Note: the PDK is modified. The flow below ran on ASAP7 with modified .lib files, in which the cells' delays, pin capacitances and power were randomly rescaled. The results are therefore not those of the original ASAP7. The other PDK files (.lef, .gds, wire RC) are unchanged.

[config.mk]
export PLATFORM = asap7
export DESIGN_NAME = serial_pattern_tx
export DESIGN_NICKNAME = d
export VERILOG_FILES = /design/src/rtl/serial_pattern_pkg.sv /design/src/rtl/serial_pattern_tx_seq101_tracker.sv /design/src/rtl/serial_pattern_tx.sv
export SDC_FILE = /design/constraint.sdc
export NUM_CORES = 1
export LEC_CHECK = 0
export BUFFER_PORTS_ARGS = -buffer_cell BUFx2_ASAP7_75t_R
export CAP_MARGIN = 0
export CORE_MARGIN = 1.2
export CORE_UTILIZATION = 43
export CORNER = TC
export DETAILED_ROUTE_END_ITERATION = 7
export GPL_TIMING_DRIVEN = 0
export PLACE_DENSITY = 0.77
export SLEW_MARGIN = 5
export SYNTH_ARGS = -nofsm -noshare
export SYNTH_HDL_FRONTEND = slang
export SYNTH_SLANG_ARGS = --single-unit
export TC_NLDM_LIB_FILES = /design/modified/asap7sc7p5t_AO_RVT_TT_nldm_211120.lib /design/modified/asap7sc7p5t_INVBUF_RVT_TT_nldm_220122.lib /design/modified/asap7sc7p5t_OA_RVT_TT_nldm_211120.lib /design/modified/asap7sc7p5t_SIMPLE_RVT_TT_nldm_211120.lib /design/modified/asap7sc7p5t_SEQ_RVT_TT_nldm_220123.lib
export TNS_END_PERCENT = 10
[constraint.sdc]
# times in ps, capacitances in fF
create_clock -name clk -period 345 [get_ports clk]
set_input_delay 17.25 -clock clk [delete_from_list [all_inputs] [get_ports clk]]
set_output_delay 17.25 -clock clk [all_outputs]
set_load 0.5 [all_outputs]
[src/rtl/serial_pattern_pkg.sv]
// Shared types and constants for the serial pattern transmitter and its "101" tracker.
package serial_pattern_pkg;

    typedef enum logic [1:0] {
        IDLE,
        SHIFT,
        DONE
    } tx_state_t;

    typedef enum logic [1:0] {
        S_NONE,
        S_1,
        S_10,
        S_101
    } seq_state_t;

    localparam logic [2:0] SEQ_PATTERN = 3'b101;
    localparam int         REP_W       = 4;

endpackage

[src/rtl/serial_pattern_tx_seq101_tracker.sv]
// Overlapping "101" detector over the transmitted bit stream; built only when
// SERIAL_PATTERN_TX_HITCNT_EN is defined (the transmitter instantiates it under the same macro).
`ifdef SERIAL_PATTERN_TX_HITCNT_EN
module seq101_tracker
    import serial_pattern_pkg::*;
(
    input  logic clk,
    input  logic reset,
    input  logic clr,
    input  logic bit_valid,
    input  logic bit_in,
    output logic hit
);

    seq_state_t state_q, state_d;

    always_ff @(posedge clk) begin
        if (reset || clr) begin
            state_q <= S_NONE;
        end else begin
            state_q <= state_d;
        end
    end

    // S_101 keeps its trailing "1", so a following 0 continues into the "10" prefix.
    always_comb begin
        state_d = state_q;
        hit     = 1'b0;
        if (bit_valid) begin
            case (state_q)
                S_NONE: state_d = (bit_in == SEQ_PATTERN[2]) ? S_1 : S_NONE;
                S_1:    state_d = (bit_in == SEQ_PATTERN[1]) ? S_10 : S_1;
                S_10: begin
                    if (bit_in == SEQ_PATTERN[0]) begin
                        state_d = S_101;
                        hit     = 1'b1;
                    end else begin
                        state_d = S_NONE;
                    end
                end
                S_101:  state_d = (bit_in == SEQ_PATTERN[1]) ? S_10 : S_1;
                default: state_d = S_NONE;
            endcase
        end
    end

endmodule
`endif

[src/rtl/serial_pattern_tx.sv]
// Serial MSB-first word transmitter with repeat count and valid/ready load port.
// Optional "101" hit counter enabled by defining SERIAL_PATTERN_TX_HITCNT_EN.
module serial_pattern_tx
    import serial_pattern_pkg::*;
#(
    parameter int   WIDTH    = 8,
    parameter logic IDLE_BIT = 1'b0
) (
    input  logic             clk,
    input  logic             reset,
    input  logic             load_valid,
    output logic             load_ready,
    input  logic [WIDTH-1:0] load_data,
    input  logic [REP_W-1:0] load_rep,
    output logic             x,
    output logic             x_valid,
    output logic             busy,
    output logic             done,
    output logic [7:0]       hit_count
);

    localparam int CNT_W = $clog2(WIDTH);

    tx_state_t        state_q, state_d;
    logic [WIDTH-1:0] hold_q, hold_d;
    logic [WIDTH-1:0] shift_q, shift_d;
    logic [CNT_W-1:0] bit_q, bit_d;
    logic [REP_W-1:0] rep_q, rep_d;
    logic             x_q, x_valid_q, busy_q, done_q, ready_q;
    logic             accept;
    logic             last_bit;

    assign accept   = (state_q == IDLE) && load_valid;
    assign last_bit = (bit_q == CNT_W'(WIDTH - 1));

    always_comb begin
        state_d = state_q;
        hold_d  = hold_q;
        shift_d = shift_q;
        bit_d   = bit_q;
        rep_d   = rep_q;
        case (state_q)
            IDLE: begin
                if (accept) begin
                    hold_d  = load_data;
                    shift_d = load_data;
                    rep_d   = load_rep;
                    bit_d   = '0;
                    state_d = SHIFT;
                end
            end
            SHIFT: begin
                shift_d = {shift_q[WIDTH-2:0], 1'b0};
                bit_d   = bit_q + 1'b1;
                // Reload from the hold copy on the word's last bit so repetitions run gap-free.
                if (last_bit) begin
                    if (rep_q != '0) begin
                        rep_d   = rep_q - 1'b1;
                        shift_d = hold_q;
                        bit_d   = '0;
                    end else begin
                        state_d = DONE;
                    end
                end
            end
            DONE:    state_d = IDLE;
            default: state_d = IDLE;
        endcase
    end

    // Outputs are registered from next-state so every port comes straight off a flop.
    always_ff @(posedge clk) begin
        if (reset) begin
            state_q   <= IDLE;
            x_q       <= IDLE_BIT;
            x_valid_q <= 1'b0;
            busy_q    <= 1'b0;
            done_q    <= 1'b0;
            ready_q   <= 1'b1;
        end else begin
            state_q   <= state_d;
            x_q       <= (state_d == SHIFT) ? shift_d[WIDTH-1] : IDLE_BIT;
            x_valid_q <= (state_d == SHIFT);
            busy_q    <= (state_d != IDLE);
            done_q    <= (state_d == DONE);
            ready_q   <= (state_d == IDLE);
        end
    end

    always_ff @(posedge clk) begin
        hold_q  <= hold_d;
        shift_q <= shift_d;
        bit_q   <= bit_d;
        rep_q   <= rep_d;
    end

    assign x          = x_q;
    assign x_valid    = x_valid_q;
    assign busy       = busy_q;
    assign done       = done_q;
    assign load_ready = ready_q;

`ifdef SERIAL_PATTERN_TX_HITCNT_EN
    logic       hit;
    logic [7:0] hit_q;

    function automatic logic [7:0] sat_inc(input logic [7:0] v);
        return (v == 8'hFF) ? v : v + 8'd1;
    endfunction

    seq101_tracker u_tracker (
        .clk       (clk),
        .reset     (reset),
        .clr       (accept),
        .bit_valid (state_q == SHIFT),
        .bit_in    (shift_q[WIDTH-1]),
        .hit       (hit)
    );

    always_ff @(posedge clk) begin
        if (reset || accept) begin
            hit_q <= 8'd0;
        end else if (hit) begin
            hit_q <= sat_inc(hit_q);
        end
    end

    assign hit_count = hit_q;
`else
    assign hit_count = 8'd0;
`endif

endmodule

[asap7_excerpts/config.mk]
# From asap7/config.mk (excerpt)
# The design's config.mk overrides what is set with ?=.
export DONT_USE_CELLS          = *x1p*_ASAP7* *xp*_ASAP7*
export DONT_USE_CELLS          += SDF* ICG*
export PLACE_DENSITY ?= 0.60
export MIN_ROUTING_LAYER       ?= M2
export MIN_CLK_ROUTING_LAYER   ?= M4
export MAX_ROUTING_LAYER       ?= M7
[asap7_excerpts/tech.lef]
# From asap7/lef/asap7_tech_1x_201209.lef (excerpt)
LAYER M2
  TYPE ROUTING ;
  DIRECTION HORIZONTAL ;
  WIDTH 0.018 ;
  PITCH 0.045 0.036 ;
END M2
LAYER M3
  TYPE ROUTING ;
  DIRECTION VERTICAL ;
  PITCH 0.036 ;
  WIDTH 0.018 ;
END M3
LAYER M4
  TYPE ROUTING ;
  DIRECTION HORIZONTAL ;
  PITCH 0.048 ;
  WIDTH 0.024 ;
END M4
LAYER M5
  TYPE ROUTING ;
  DIRECTION VERTICAL ;
  PITCH 0.048 ;
  WIDTH 0.024 ;
END M5
LAYER M6
  TYPE ROUTING ;
  DIRECTION HORIZONTAL ;
  PITCH 0.064 ;
  WIDTH 0.032 ;
END M6
LAYER M7
  TYPE ROUTING ;
  DIRECTION VERTICAL ;
  PITCH 0.064 ;
  WIDTH 0.032 ;
  TYPE ROUTING ;
  DIRECTION VERTICAL ;
END M7
# From asap7/lef/asap7sc7p5t_28_R_1x_220121a.lef (excerpt)
SITE asap7sc7p5t
  CLASS CORE ;
  SIZE 0.054 BY 0.270 ;
END asap7sc7p5t
[asap7_excerpts/setRC.tcl]
# From asap7/setRC.tcl (excerpt)
# Resistance in kohm and capacitance in fF, per um of wire. Final timing uses extracted values instead.
set_layer_rc -layer M2 -resistance 4.62311E-02 -capacitance 1.84542E-01
set_layer_rc -layer M3 -resistance 3.63251E-02 -capacitance 1.53955E-01
set_layer_rc -layer M4 -resistance 2.03083E-02 -capacitance 1.89434E-01
set_layer_rc -layer M5 -resistance 1.93005E-02 -capacitance 1.71593E-01
set_layer_rc -layer M6 -resistance 1.18619E-02 -capacitance 1.76146E-01
set_layer_rc -layer M7 -resistance 1.25311E-02 -capacitance 1.47030E-01
set_wire_rc -signal -resistance 3.23151E-02 -capacitance 1.73323E-01
set_wire_rc -clock -resistance 5.13971E-02 -capacitance 1.44549E-01
[asap7_excerpts/modified/cells.lib]
/* modified .lib: these are not the original PDK's values */
/* An excerpt, not the whole library; the values are the modified ones that the flow read. It holds,
   for a selection of cell families, the type with the most instances after synthesis of the first
   run. Some cells of the worst setup path after layout of the first run are included. Delay tables
   are given for some arcs of that path, cut to the rows and columns near its slews and loads. The
   other tables are samples, cut to their first index points. Units and nominal conditions, the same
   in each file, are given once. Everything else is left out. */
/* /design/modified/asap7sc7p5t_AO_RVT_TT_nldm_211120.lib (modified) */
library (asap7sc7p5t_AO_RVT_TT_nldm_211120) {
  delay_model : table_lookup;
  capacitive_load_unit (1,ff);
  leakage_power_unit : "1pW";
  time_unit : "1ps";
  voltage_unit : "1V";
  nom_voltage : 0.7;
  lu_table_template (delay_template_7x7_x1) {
    variable_1 : input_net_transition;
    variable_2 : total_output_net_capacitance;
  }
  power_lut_template (power_template_7x7_x1) {
    variable_1 : input_transition_time;
    variable_2 : total_output_net_capacitance;
  }
  cell (AO21x1_ASAP7_75t_R) {
    area : 0.08748;
    leakage_power () {
      value : 214.759;
    }
    pin (Y) {
      direction : output;
      function : "(A1 * A2) + (B)";
      max_capacitance : 46.08;
      timing () {
        related_pin : "A1";
        timing_sense : positive_unate;
        timing_type : combinational;
        cell_rise (delay_template_7x7_x1) {
          index_1 ("5, 10");
          index_2 ("0.72, 1.44");
          values ( \
            "17.3334, 20.7354", \
            "18.4851, 21.8855" \
          );
        }
      }
      internal_power () {
        related_pin : "B";
        when : "(!A1 * !A2)";
        rise_power (power_template_7x7_x1) {
          index_1 ("5, 10");
          index_2 ("0.72, 1.44, 2.88");
          values ( \
            "0.107136, 0.111434, 0.114952", \
            "0.102727, 0.106781, 0.110429" \
          );
        }
      }
    }
    pin (A1) {
      direction : input;
      capacitance : 0.505983;
    }
    pin (A2) {
      direction : input;
      capacitance : 0.518718;
    }
    pin (B) {
      direction : input;
      capacitance : 0.519371;
    }
  }
}
/* /design/modified/asap7sc7p5t_INVBUF_RVT_TT_nldm_220122.lib (modified) */
library (asap7sc7p5t_INVBUF_RVT_TT_nldm_211120) {
  lu_table_template (delay_template_7x7_x1) {
    variable_1 : input_net_transition;
    variable_2 : total_output_net_capacitance;
  }
  cell (BUFx2_ASAP7_75t_R) {
    area : 0.0729;
    leakage_power () {
      value : 216.917;
    }
    pin (Y) {
      direction : output;
      function : "A";
      max_capacitance : 92.16;
    }
    pin (A) {
      direction : input;
      capacitance : 0.55565;
    }
  }
  cell (BUFx6f_ASAP7_75t_R) {
    area : 0.1458;
    pin (Y) {
      direction : output;
      function : "A";
      max_capacitance : 184.32;
      timing () {
        related_pin : "A";
        timing_sense : positive_unate;
        timing_type : combinational;
        cell_fall (delay_template_7x7_x1) {
          index_1 ("10, 20, 40");
          index_2 ("2.88, 5.76");
          values ( \
            "16.0941, 18.1419", \
            "19.347, 21.3658", \
            "24.8191, 26.9381" \
          );
        }
      }
    }
    pin (A) {
      direction : input;
      capacitance : 1.25098;
    }
  }
  cell (INVx1_ASAP7_75t_R) {
    area : 0.04374;
    leakage_power () {
      value : 46.0429;
    }
    pin (Y) {
      direction : output;
      function : "!A";
      max_capacitance : 46.08;
      timing () {
        related_pin : "A";
        timing_sense : negative_unate;
        timing_type : combinational;
        cell_rise (delay_template_7x7_x1) {
          index_1 ("5, 10, 20");
          index_2 ("0.72, 1.44, 2.88");
          values ( \
            "9.25558, 13.1873, 20.8712", \
            "11.6571, 15.5653, 23.1993", \
            "15.5349, 20.4599, 28.3606" \
          );
        }
      }
    }
    pin (A) {
      direction : input;
      capacitance : 0.613729;
    }
  }
}
/* /design/modified/asap7sc7p5t_OA_RVT_TT_nldm_211120.lib (modified) */
library (asap7sc7p5t_OA_RVT_TT_nldm_211120) {
  lu_table_template (delay_template_7x7_x1) {
    variable_1 : input_net_transition;
    variable_2 : total_output_net_capacitance;
  }
  power_lut_template (power_template_7x7_x1) {
    variable_1 : input_transition_time;
    variable_2 : total_output_net_capacitance;
  }
  cell (OA211x2_ASAP7_75t_R) {
    area : 0.11664;
    pin (Y) {
      direction : output;
      function : "(A1 * B * C) + (A2 * B * C)";
      max_capacitance : 92.16;
      timing () {
        related_pin : "A2";
        timing_sense : positive_unate;
        timing_type : combinational;
        cell_fall (delay_template_7x7_x1) {
          index_1 ("40, 80");
          index_2 ("1.44, 2.88, 5.76");
          values ( \
            "56.8884, 62.1213, 70.6382", \
            "71.4141, 76.9152, 85.6698" \
          );
        }
      }
    }
    pin (A1) {
      direction : input;
      capacitance : 0.492973;
    }
    pin (A2) {
      direction : input;
      capacitance : 0.522077;
    }
    pin (B) {
      direction : input;
      capacitance : 0.39775;
    }
    pin (C) {
      direction : input;
      capacitance : 0.408499;
    }
  }
  cell (OAI21x1_ASAP7_75t_R) {
    area : 0.11664;
    leakage_power () {
      value : 222.735;
    }
    pin (Y) {
      direction : output;
      function : "(!A1 * !A2) + (!B)";
      max_capacitance : 46.08;
      internal_power () {
        related_pin : "B";
        when : "(!A1 * A2)";
        rise_power (power_template_7x7_x1) {
          index_1 ("5, 10");
          index_2 ("0.72, 1.44, 2.88");
          values ( \
            "0.595028, 0.601419, 0.611688", \
            "0.577696, 0.589271, 0.593477" \
          );
        }
      }
    }
    pin (A1) {
      direction : input;
      capacitance : 1.12352;
    }
    pin (A2) {
      direction : input;
      capacitance : 0.962022;
    }
    pin (B) {
      direction : input;
      capacitance : 1.2632;
    }
  }
}
/* /design/modified/asap7sc7p5t_SIMPLE_RVT_TT_nldm_211120.lib (modified) */
library (asap7sc7p5t_SIMPLE_RVT_TT_nldm_211120) {
  lu_table_template (delay_template_7x7_x1) {
    variable_1 : input_net_transition;
    variable_2 : total_output_net_capacitance;
  }
  cell (AND3x1_ASAP7_75t_R) {
    area : 0.08748;
    leakage_power () {
      value : 91.6916;
    }
    pin (Y) {
      direction : output;
      function : "(A * B * C)";
      max_capacitance : 46.08;
    }
    pin (A) {
      direction : input;
      capacitance : 0.477702;
    }
    pin (B) {
      direction : input;
      capacitance : 0.447942;
    }
    pin (C) {
      direction : input;
      capacitance : 0.447355;
    }
  }
  cell (AND4x1_ASAP7_75t_R) {
    area : 0.10206;
    pin (Y) {
      direction : output;
      function : "(A * B * C * D)";
      max_capacitance : 46.08;
      timing () {
        related_pin : "A";
        timing_sense : positive_unate;
        timing_type : combinational;
        cell_rise (delay_template_7x7_x1) {
          index_1 ("20, 40, 80");
          index_2 ("0.72, 1.44");
          values ( \
            "23.8339, 27.0991", \
            "27.9229, 31.2378", \
            "33.6065, 36.9385" \
          );
        }
      }
    }
    pin (A) {
      direction : input;
      capacitance : 0.481642;
    }
    pin (B) {
      direction : input;
      capacitance : 0.447542;
    }
    pin (C) {
      direction : input;
      capacitance : 0.444936;
    }
    pin (D) {
      direction : input;
      capacitance : 0.459901;
    }
  }
  cell (NAND2x1_ASAP7_75t_R) {
    area : 0.08748;
    leakage_power () {
      value : 104.921;
    }
    pin (Y) {
      direction : output;
      function : "(!A) + (!B)";
      max_capacitance : 46.08;
      timing () {
        related_pin : "A";
        timing_sense : negative_unate;
        timing_type : combinational;
        cell_rise (delay_template_7x7_x1) {
          index_1 ("5, 10");
          index_2 ("0.72, 1.44, 2.88");
          values ( \
            "11.2073, 14.4086, 20.6526", \
            "13.0599, 16.3663, 22.5895" \
          );
        }
      }
    }
    pin (A) {
      direction : input;
      capacitance : 0.673324;
    }
    pin (B) {
      direction : input;
      capacitance : 0.673425;
    }
  }
  cell (NOR2x1_ASAP7_75t_R) {
    area : 0.08748;
    leakage_power () {
      value : 75.4978;
    }
    pin (Y) {
      direction : output;
      function : "(!A * !B)";
      max_capacitance : 46.08;
      timing () {
        related_pin : "A";
        timing_sense : negative_unate;
        timing_type : combinational;
        cell_fall (delay_template_7x7_x1) {
          index_1 ("10, 20, 40");
          index_2 ("2.88, 5.76, 11.52, 23.04");
          values ( \
            "14.7034, 22.6109, 38.1307, 69.1303", \
            "17.6767, 25.4508, 40.9515, 72.0204", \
            "23.2939, 31.3612, 47.1282, 77.9095" \
          );
        }
      }
    }
    pin (A) {
      direction : input;
      capacitance : 0.971319;
    }
    pin (B) {
      direction : input;
      capacitance : 0.986665;
    }
  }
  cell (OR2x2_ASAP7_75t_R) {
    area : 0.08748;
    pin (Y) {
      direction : output;
      function : "(A) + (B)";
      max_capacitance : 92.16;
      timing () {
        related_pin : "B";
        timing_sense : positive_unate;
        timing_type : combinational;
        cell_fall (delay_template_7x7_x1) {
          index_1 ("10, 20");
          index_2 ("1.44, 2.88");
          values ( \
            "24.0987, 27.5225", \
            "27.3217, 30.7461" \
          );
        }
      }
    }
    pin (A) {
      direction : input;
      capacitance : 0.349635;
    }
    pin (B) {
      direction : input;
      capacitance : 0.359327;
    }
  }
  cell (OR3x1_ASAP7_75t_R) {
    area : 0.08748;
    leakage_power () {
      value : 173.864;
    }
    pin (Y) {
      direction : output;
      function : "(A) + (B) + (C)";
      max_capacitance : 46.08;
    }
    pin (A) {
      direction : input;
      capacitance : 0.408141;
    }
    pin (B) {
      direction : input;
      capacitance : 0.381613;
    }
    pin (C) {
      direction : input;
      capacitance : 0.38181;
    }
  }
  cell (TIELOx1_ASAP7_75t_R) {
    area : 0.04374;
    leakage_power () {
      value : 1.98671;
    }
    pin (L) {
      direction : output;
      function : "0";
    }
  }
}
/* /design/modified/asap7sc7p5t_SEQ_RVT_TT_nldm_220123.lib (modified) */
library (asap7sc7p5t_SEQ_RVT_TT_nldm_220123) {
  lu_table_template (delay_template_7x7) {
    variable_1 : input_net_transition;
    variable_2 : total_output_net_capacitance;
  }
  power_lut_template (passive_power_template_7x1) {
    variable_1 : input_transition_time;
  }
  cell (DFFHQNx1_ASAP7_75t_R) {
    area : 0.2916;
    leakage_power () {
      value : 257.305;
    }
    pin (QN) {
      direction : output;
      function : "IQN";
      max_capacitance : 46.08;
      timing () {
        related_pin : "CLK";
        timing_sense : non_unate;
        timing_type : rising_edge;
        cell_rise (delay_template_7x7) {
          index_1 ("40, 80");
          index_2 ("1.44, 2.88, 5.76");
          values ( \
            "80.7981, 91.1239, 108.417", \
            "90.4545, 100.787, 118.086" \
          );
        }
      }
    }
    pin (CLK) {
      direction : input;
      capacitance : 0.455747;
      internal_power () {
        when : "(!D * !QN)";
        fall_power (passive_power_template_7x1) {
          index_1 ("5, 10");
          values ( \
            "0.941093, 0.935464" \
          );
        }
      }
    }
    pin (D) {
      direction : input;
      capacitance : 0.536469;
    }
    ff (IQN,IQNN) {
      clocked_on : "CLK";
      next_state : "!D";
    }
  }
}
# results with the modified .lib
======== The excerpt's cells in the synthesized netlist of the first run ========
cells by type
  cell type                      number  area of all instances (µm²)
  DFFHQNx1                       28      8.165
  INVx1                          18      0.787
  BUFx2                          14      1.021
  AO21x1                         12      1.050
  NOR2x1                         11      0.962
  OAI21x1                        9       1.050
  OR3x1                          8       0.700
  OA211x2                        5       0.583
  AND3x1                         5       0.437
  NAND2x1                        5       0.437
  BUFx6f                         2       0.292
  AND4x1                         1       0.102
  OR2x2                          1       0.087
  TIELOx1                        1       0.044
  types not in the excerpt (15)  29      3.732
  total                          149     19.450

======== Cell delays on the worst setup path of the routed design of the first run ========
With extracted wires. A load is pins plus wire; the timer also models wire resistance, so a delay can differ from the table's value at that load.
launch
  path type ............................... reg-to-reg
  clock arrival at the launching flip-flop .. 46.3 ps
arcs
  cell type  pins       edge in and out  wire delay to the input (ps)  input transition (ps)  output load (fF)  arc delay (ps)  output arrival (ps)
  DFFHQNx1   CLK -> QN  rise -> rise     0.0                           41.1                   5.18              104.8           151.1
  AND4x1     A -> Y     rise -> rise     0.9                           75.6                   0.77              33.2            185.2
  BUFx3      A -> Y     rise -> rise     0.1                           12.6                   6.65              23.0            208.2
  NOR2x1     A -> Y     rise -> fall     1.0                           22.7                   8.10              31.8            241.0
  OA211x2    A2 -> Y    fall -> fall     1.0                           53.5                   1.08              60.5            302.4
  OR2x2      B -> Y     fall -> fall     0.1                           18.8                   1.30              26.6            329.0
  BUFx6f     A -> Y     fall -> fall     0.1                           10.6                   0.56              14.6            343.8
at the end point
  arrival ................................. 343.8 ps
  required time ........................... 399.0 ps
  setup slack ............................. 55.2 ps

# results with the modified .lib
==> results by group, run 1 <==
Run status
  • Status: finished, final reports clean

STA
  • # setup viols final: 0
  • Worst Tran Pin Value: 83.0 ps
  • Crit share post-route: 84.0%
  • Slew HR: 74.1%
  • Min cycle time layout: 290 ps
  • Fin Clk Skew: 4.25 ps
  • Final Hold Viols: 0
  • Final setup TNS: 0 ps
  • RSZ-0062 raised after global routing: no
  • Fmax: 3450 MHz
  • Slew Viols, Final: 0

Die
  • Die area: 83.3 sq um
  • Initial Util: 45.2%
  • Core area: 43.0 sq um
  • Io pins: 28
  • DIE WIDTH: 9.13 um
  • Height of the chip: 9.13 um
  • Row count: 24

Clock tree
  • Reg clk slew, reported paths: 41 ps
  • Number of post-CTS setup repair buffers: 0
  • Later-pin clock latency in the skew report: 46 ps
  • CTS root buffer: BUFx2
  • CTS tree: done
  • Number of buffers created by CTS: 3
  • Num Clock Sinks: 28
  • Clock buffer depth: 2
  • H-tree Lvls: 1
  • Post-CTS resize count: 0

Setup path
  • Startpoint Class: register
  • Critical Path AT: 344 ps
  • Reg2reg end: shift_q[7]
  • Endpoint type of the worst setup path: register
  • R2r startpoint: rep_q[0]
  • Crit Path Category: register to register
  • WP data required: 399 ps
  • R2R cell count: 6
  • Reg2Reg Setup Slack: 55 ps
  • Crit Path Max Fanout: 9

Cells and area
  • Share of post-route cells with drive strength above 1: 43.3%
  • Area growth syn-to-layout: 26.9%
  • Fin nets: 219
  • Antenna diodes: 0

Drt
  • M3 Wirelength: 193 um
  • Antenna Nets Post-Route: 0
  • Max layer used: M5
  • Avg Vias per Cell: 6.05
  • Via Count: 1519
  • Routed wire length: 374 um
  • TritonRoute pass-1 iters: 2
  • # DRC: 0
  • Per-cell routed wire length: 1.49 um
  • WL M4: 21 um
  • Drt initial violations: 56
  • M2 wire length: 137 um

Power
  • Clock power share: 14.3%
  • Pleak: 27.6 nW
  • Int Pwr: 306 uW
  • Sw frac: 21.2%
  • Power Dens Cells: 15700 nW/um^2
  • Peak VDD IR: 0.00350 V
  • Register share of total power: 57.9%
  • PnR Total Power: 388 uW
  • Combinational Power Share: 27.7%
  • Psw: 82.2 uW

Logic synthesis
  • Syn avg cell area: 0.131 sq um
  • Post-Syn Area: 19.5 sq um
  • Synth cell types: 29
  • FF+latch count, synth: 28
  • Synthesis Warnings: 1
  • Synth Instances: 149
  • Sequential share of the synthesized area: 42.0%

Job
  • Max-Cap Viols: 0

Placed design
  • Port bufs: 19
  • DP HPWL: 277 um
  • Final Wtd Congestion: 0.485

Worst hold path
  • Worst hold endpoint: shift_q[5]
  • Worst min-delay path startpoint: load_data[5]
  • Hold path cells: 3
  • Hold Path Class: input pin to register

GRT
  • Tot GR Track Use: 5.55%
  • Largest net degree at the start of global routing: 16
  • Vias in the first global route: 1512
  • Global-route wire length before repair: 623 um
  • Grt ovf: 0
==> synth_stat cells <==
library cell / instances / area [sq um]
OAI21x1: 9 / 1.05
INVx3: 1 / 0.0729
DFFHQNx1: 28 / 8.16
AOI22x1: 1 / 0.146
OA22x2: 1 / 0.146
AND3x1: 5 / 0.437
AO21x1: 12 / 1.05
AND4x1: 1 / 0.102
AO221x1: 1 / 0.146
BUFx3: 1 / 0.0875
BUFx6f: 2 / 0.292
OR5x1: 1 / 0.117
TIELOx1: 1 / 0.0437
NAND2x1: 5 / 0.437
BUFx2: 14 / 1.02
OR2x4: 1 / 0.117
AO32x1: 1 / 0.117
NOR2x1: 11 / 0.962
OAI22x1: 3 / 0.437
INVx1: 18 / 0.787
OR3x1: 8 / 0.700
OR4x2: 1 / 0.117
OA21x2: 6 / 0.612
OR2x2: 1 / 0.0875
NAND3x1: 1 / 0.160
AOI21x1: 2 / 0.233
AND2x2: 2 / 0.175
OA211x2: 5 / 0.583
AO222x2: 6 / 1.05
==> timing repair <==
action | 4_1_cts | 5_1_grt
hold buffers | 24 | 0
endpoints found under the setup margin | 0 | 0
hold endpoints to repair | 21 | 0
==> worst max-delay path, cell delays in order (launching register included) <==
cell and delay (ps):
DFFHQNx1 105, AND4x1 33, BUFx3 23, NOR2x1 32, OA211x2 60, OR2x2 27, BUFx6f 15
==> through the flow <==
step / instance area [sq um] / hold slack (ps) / utilization [%] / std cells / worst slack, ps
6_report: 24.7 / 3.40 / 57.4 / 251 / 55.2
5_1_grt: 24.7 / 1.58 / 57.4 / 251 / 47.5
4_1_cts: 24.7 / 3.36 / 57.4 / 251 / 58.6
3_5_place_dp: 22.5 / 40.4 / 52.4 / 223 / 61.5
3_3_place_gp: 22.5 / 39.7 / 52.4 / 223 / 66.4
2_1_floorplan: 19.8 / 23.2 / - / 156 / 76.9
==> area by class of cell <==
class	count	area [sq um]
inverter	19	0.860
fill	224	18.4
tap	48	1.40
clock buffer	4	0.394
buffer	17	1.40
tie	8	0.350
multi-input combinational	84	8.98
timing repair buffer	43	3.13
sequential	28	8.16
==> cell families after synthesis <==
family                 count (synthesis)  synth area share (%)
AO/OA/AOI/OAI                         47                  28.6
AND/OR/NAND/NOR                       37                  17.5
buffers and inverters                 36                  11.6
flip-flops                            28                  42.0
other                                  1                 0.225
==> registers in the layout, summed over array words and instances, names as in the netlist <==
register and cells:
hold_q 8, shift_q 8, rep_q 4, bit_q 3, state_q 2, busy 1, load_ready 1, x 1
==> how the worst max path moves through the flow <==
stage | startpoint | endpoint | cells past startpoint
after detailed placement | rep_q[0] | shift_q[7] | 6
after floorplan | bit_q[0] | shift_q[7] | 6
final | rep_q[0] | shift_q[7] | 6
after global placement | rep_q[0] | shift_q[7] | 6
after global routing | rep_q[0] | rep_q[1] | 5
after CTS | rep_q[0] | shift_q[7] | 6
==> power groups by stage <==
stage / Sequential [mW] / Combinational (mW) / Clock [mW]
finish: 0.225 / 0.108 / 0.0557
global route: 0.226 / 0.112 / 0.0587
CTS: 0.225 / 0.107 / 0.0561
detailed placement: 0.231 / 0.101 / 0
global placement: 0.230 / 0.0983 / 0
floorplan: 0.229 / 0.0885 / 0
==> layer usage <==
| metal | vias up | GRT usage, % |
|---|---|---|
| M2 | 798 | 10.8 |
| M6 | 0 | 0 |
| M4 | 22 | 0.999 |
| M7 | - | 0 |
| M1 | 609 | - |
| M3 | 90 | 12.0 |
| M5 | 0 | 2.97 |
==> placed cells by master, fill, tap and decap left out, drive strengths merged, types with 2 or more instances in the layout <==
cell and count:
AO222 6, AO21 12, AOI21 2, BUF 64, TIELO 8, NOR2 11, OA211 5, OR3 8
NAND2 5, AND2 2, OR2 2, OA21 6, AND3 5, INV 19, OAI22 3, DFFHQN 28
OAI21 9
No activity file was read; power rests on OpenSTA's default activity.
==> run 2: changes to the inputs <==
PLACE_DENSITY = 0.79   (was 0.77)
clock period = 260 ps   (was 345 ps; I/O delays follow)
# results with the modified .lib
==> run 2 against run 1 <==
Net effect: the flow now finishes with violations (negative setup slack); worst hold slack got worse by 0.32 ps; via count rose by 3.8%; cell area is 3.6% higher.
==> results by group, run 2 (synthesized netlist as in run 1, its figures left out) <==
Cells and area
  • Area growth syn-to-layout: 31.5%
  • Multi-input gate area: 8.98 sq um
  • Most common cell after layout, fill and taps aside: BUFx2
  • Fin nets: 231
  • Most frequent cells in the layout: BUFx2, DFFHQNx1, INVx1
  • FF/Latch Area: 8.16 sq um
  • Antenna diodes: 0
  • Largest regs: hold_q: 8 flops, shift_q: 8 flops, rep_q: 4 flops
  • Layout fillers: 230
  • Share of post-route cells with drive strength above 1: 46.3%

Drt
  • Drt initial violations: 60
  • Antenna Nets Post-Route: 0
  • Per-cell routed wire length: 1.48 um
  • Via Count: 1576
  • Avg Vias per Cell: 6.02
  • # DRC: 0
  • Routed wire length: 387 um
  • TritonRoute pass-1 iters: 2

Clock tree
  • Clock buffer depth: 2
  • CTS tree: done
  • Number of buffers created by CTS: 3
  • Num Clock Sinks: 28
  • H-tree Lvls: 1
  • CTS root buffer: BUFx2
  • Reg clk slew, reported paths: 39 ps
  • Later-pin clock latency in the skew report: 45 ps

STA
  • Final setup TNS: -58.9 ps
  • Worst Setup Slack, final: -12.4 ps
  • Fmax: 3670 MHz
  • Fin Clk Skew: 4.84 ps
  • Worst Tran Pin Value: 82.2 ps
  • Min cycle time layout: 272 ps
  • Final Hold Viols: 0
  • Hold_ws: 3.08 ps
  • RSZ-0062 raised after global routing: yes
  • # setup viols final: 8
  • Crit share post-route: 105%
  • Slew HR: 74.3%
  • Slew Viols, Final: 0

Placed design
  • Port bufs: 19
  • DP HPWL: 260 um
  • Final Wtd Congestion: 0.477

GRT
  • Largest net degree at the start of global routing: 15
  • Vias in the first global route: 1520
  • Grt ovf: 0
  • M3 Track Usage GR: 12.2%
  • GRT Max-Usage Layer: M3
  • M4 usage: 0.904%
  • Global-route wire length before repair: 637 um
  • Tot GR Track Use: 5.60%
  • M2 Track Usage GR: 11.3%

Setup path
  • Critical Path AT: 303 ps
  • Crit Path Category: register to register
  • WP data required: 290 ps
  • Endpoint type of the worst setup path: register
  • Startpoint Class: register
  • Crit Path Max Fanout: 7

Die
  • Initial Util: 45.2%
  • Row count: 24
  • DIE WIDTH: 9.13 um
  • Core area: 43.0 sq um
  • Height of the chip: 9.13 um
  • Die area: 83.3 sq um
  • Io pins: 28

Run status
  • Violated checks: negative setup slack
  • Status: finished with violations

Job
  • Max-Cap Viols: 0

Power
  • Power Dens Cells: 20200 nW/um^2
  • Peak VDD IR: 0.00398 V
  • Pleak: 29.3 nW

Worst hold path
  • Hold Path Class: input pin to register
-- run 2: critical path, stage by stage, from the launching register on --
cell      delay [ps]
DFFHQNx1          96
INVx3             31
OA21x2            50
OA211x2           59
OAI22x1           20
-- run 2: layout make-up --
type                       instances  area share [%]
timing repair buffer              55            16.1
tap                               48            5.47
multi-input combinational         84            35.1
sequential                        28            31.9
buffer                            17            5.76
clock buffer                       3           0.855
tie                                8            1.37
inverter                          19            3.36
-- run 2: layer usage --
layer / vias up / routed length, um / share of wire (%)
M7: - / 0 / 0
M6: 0 / 0 / 0
M5: 0 / 19 / 4.9
M4: 19 / 29 / 7.5
M3: 114 / 204 / 53
M2: 811 / 133 / 34
M1: 632 / - / -
-- run 2: path summary, 6_finish.rpt --
path	startpoint	endpoint	slack, ps	cells after the start
min reg2reg	hold_q[1]	hold_q[1]	78	2
max	state_q[0]	rep_q[3]	-12	4
max reg2reg	state_q[0]	rep_q[3]	-12	4
min	load_data[3]	shift_q[3]	3	3
-- run 2: where the power goes --
part	total [mW]	switching, mW	internal [mW]
logic	0.176	0.0597	0.117
clock network	0.0523	0.0340	0.0183
registers	0.288	0.0164	0.272
-- run 2: repair_timing --
item	CTS	global route
setup endpoints to repair	7	9
setup buffers	8	0
endpoints found under the hold margin	21	4
resized for setup	0	2
hold buffers	24	4
-- run 2: through the flow --
step	cell area, sq um	setup WS (ps)	std cells	power, mW	util, %
2_1_floorplan	19.8	-4.32	156	0.421	-
4_1_cts	25.2	-9.06	258	0.514	58.6
5_1_grt	25.6	-18.4	262	0.528	59.4
3_5_place_dp	22.5	-22.3	223	0.439	52.4
6_report	25.6	-12.4	262	0.517	59.4
3_3_place_gp	22.5	-18.8	223	0.436	52.4
==> run 3: changes to the inputs <==
CORE_ASPECT_RATIO = 0.9   (was default)
# results with the modified .lib
==> run 3 against run 2 <==
Net effect: the run still ends with negative setup slack unresolved; sequential cell count is the same; utilization is essentially flat; sequential share of layout area shrank 0.36 points; first-iteration DRC count shrank 50%; cell area grew 1.3%; highest routed layer unchanged; final cell count grew 0.38%; register-to-register slack gained 6 ps; count of clock-buffer cells in the layout is the same; worst hold slack lost 0.62 ps; critical path type unchanged; clock power grew 11%; non-clock buffer count grew 2; fmax grew 2.3%.
==> results by group, run 3 (synthesized netlist as in run 1, its figures left out) <==
Power
  • Peak VDD IR: 0.00570 V
  • Combinational Power Share: 35.0%
  • Clock power share: 10.9%
  • PnR Total Power: 533 uW
  • Int Pwr: 416 uW
  • Psw: 117 uW
  • Register share of total power: 54.1%
  • Pleak: 30.6 nW
  • Sw frac: 21.9%
  • Power Dens Cells: 20600 nW/um^2

STA
  • Hold_ws: 2.46 ps
  • Worst Setup Slack, final: -6.20 ps
  • RSZ-0062 raised after global routing: yes
  • Fmax: 3760 MHz
  • Final Hold Viols: 0
  • Crit share post-route: 102%
  • Fin Clk Skew: 3.97 ps
  • # setup viols final: 5
  • Slew HR: 81.5%
  • Final setup TNS: -21.8 ps
  • Worst Tran Pin Value: 59.2 ps
  • Slew Viols, Final: 0
  • Min cycle time layout: 266 ps

Clock tree
  • H-tree Lvls: 1
  • Number of buffers created by CTS: 3
  • CTS tree: done
  • Num Clock Sinks: 28
  • Clock buffer depth: 2
  • CTS root buffer: BUFx2
  • Later-pin clock latency in the skew report: 47 ps
  • Reg clk slew, reported paths: 44 ps

Drt
  • TritonRoute pass-1 iters: 3
  • M2 wire length: 137 um
  • Avg Vias per Cell: 6.16
  • Drt initial violations: 30
  • # DRC: 0
  • Routed wire length: 398 um
  • Via Count: 1620
  • WL M4: 34 um
  • Antenna Nets Post-Route: 0
  • M3 Wirelength: 205 um
  • Per-cell routed wire length: 1.51 um

Die
  • DIE WIDTH: 9.49 um
  • Io pins: 28
  • Height of the chip: 8.78 um
  • Initial Util: 44.6%
  • Core area: 43.6 sq um
  • Die area: 83.3 sq um
  • Row count: 23

Cells and area
  • Multi-input gate area: 9.04 sq um
  • FF/Latch Area: 8.18 sq um
  • Layout Cells excl Fill: 263
  • Most common cell after layout, fill and taps aside: BUFx2
  • Final cell area excluding filler cells: 25.9 sq um
  • Layout fillers: 225
  • Largest regs: hold_q: 8 flops, shift_q: 8 flops, rep_q: 4 flops
  • Area growth syn-to-layout: 33.2%
  • Post-layout util: 59.4%
  • Most frequent cells in the layout: BUFx2, DFFHQNx1, INVx1
  • Share of post-route cells with drive strength above 1: 48.4%
  • Antenna diodes: 0
  • Fin nets: 233

Worst hold path
  • Hold path cells: 4
  • Hold Path Class: input pin to register
  • Worst hold endpoint: hold_q[0]
  • Worst min-delay path startpoint: load_data[0]

Placed design
  • Post-placement cell count: 221
  • DP HPWL: 273 um
  • Final Wtd Congestion: 0.469
  • DP Area: 22.5 sq um
  • Place WS: -20.5 ps
  • Port bufs: 19

Setup path
  • R2r startpoint: state_q[0]
  • Startpoint Class: register
  • Reg2Reg Setup Slack: -6 ps
  • Crit Path Max Fanout: 6
  • Endpoint type of the worst setup path: register
  • R2R cell count: 4
  • WP data required: 292 ps
  • Reg2reg end: rep_q[2]
  • Critical Path AT: 298 ps
  • Crit Path Category: register to register

GRT
  • Tot GR Track Use: 5.56%
  • Global-route wire length before repair: 612 um
  • M3 Track Usage GR: 11.3%
  • M2 Track Usage GR: 11.9%
  • Vias in the first global route: 1480
  • Grt ovf: 0
  • M4 usage: 1.19%
  • GRT Max-Usage Layer: M2
  • Largest net degree at the start of global routing: 17

Job
  • Max-Cap Viols: 0

Run status
  • Violated checks: negative setup slack
  • Status: finished with violations
## run 3: what timing repair did
action,4_1_cts,5_1_grt
hold endpoints to repair,21,0
gates resized for setup,2,3
setup buffers,12,2
setup endpoints to repair,7,6
hold buffers,24,0
pin swaps,8,1
## run 3: critical path, cell delays in order, from the launching register on
cell and delay [ps]:
DFFHQNx1 93, INVx3 26, OA21x2 50, OA211x2 60, OAI22x1 20
## run 3: routing by layer
| layer | vias to the layer above | share of wire (%) |
|---|---|---|
| M7 | - | 0 |
| M4 | 23 | 8.5 |
| M1 | 637 | - |
| M5 | 0 | 5.0 |
| M2 | 848 | 34 |
| M6 | 0 | 0 |
| M3 | 112 | 52 |
## run 3: area by class of cell
type	count	share of cell area (%)
flip-flops and latches	28	31.6
well taps	46	5.18
inverters	19	3.38
tie cells	8	1.35
clock buffers	3	0.844
multi-input cells	84	34.9
plain buffers	17	5.68
repair buffers	57	16.8
clock inverters	1	0.281
## run 3: power groups by stage
stage,combinational [mW],sequential (mW),clock [mW]
2_1_floorplan,0.117,0.304,0
3_3_place_gp,0.130,0.306,0
3_5_place_dp,0.133,0.307,0
4_1_cts,0.183,0.288,0.0588
5_1_grt,0.192,0.290,0.0621
6_report,0.186,0.289,0.0582
## run 3: worst max-delay path by stage
| stage | from | endpoint | slack (ps) | cells past startpoint |
|---|---|---|---|---|
| after CTS | state_q[0] | rep_q[2] | -2 | 4 |
| final | state_q[0] | rep_q[2] | -6 | 4 |
| after global routing | state_q[0] | rep_q[2] | -11 | 5 |
| after global placement | rep_q[0] | shift_q[7] | -18 | 6 |
| after floorplan | bit_q[0] | rep_q[0] | -4 | 5 |
| after detailed placement | rep_q[0] | shift_q[7] | -21 | 6 |
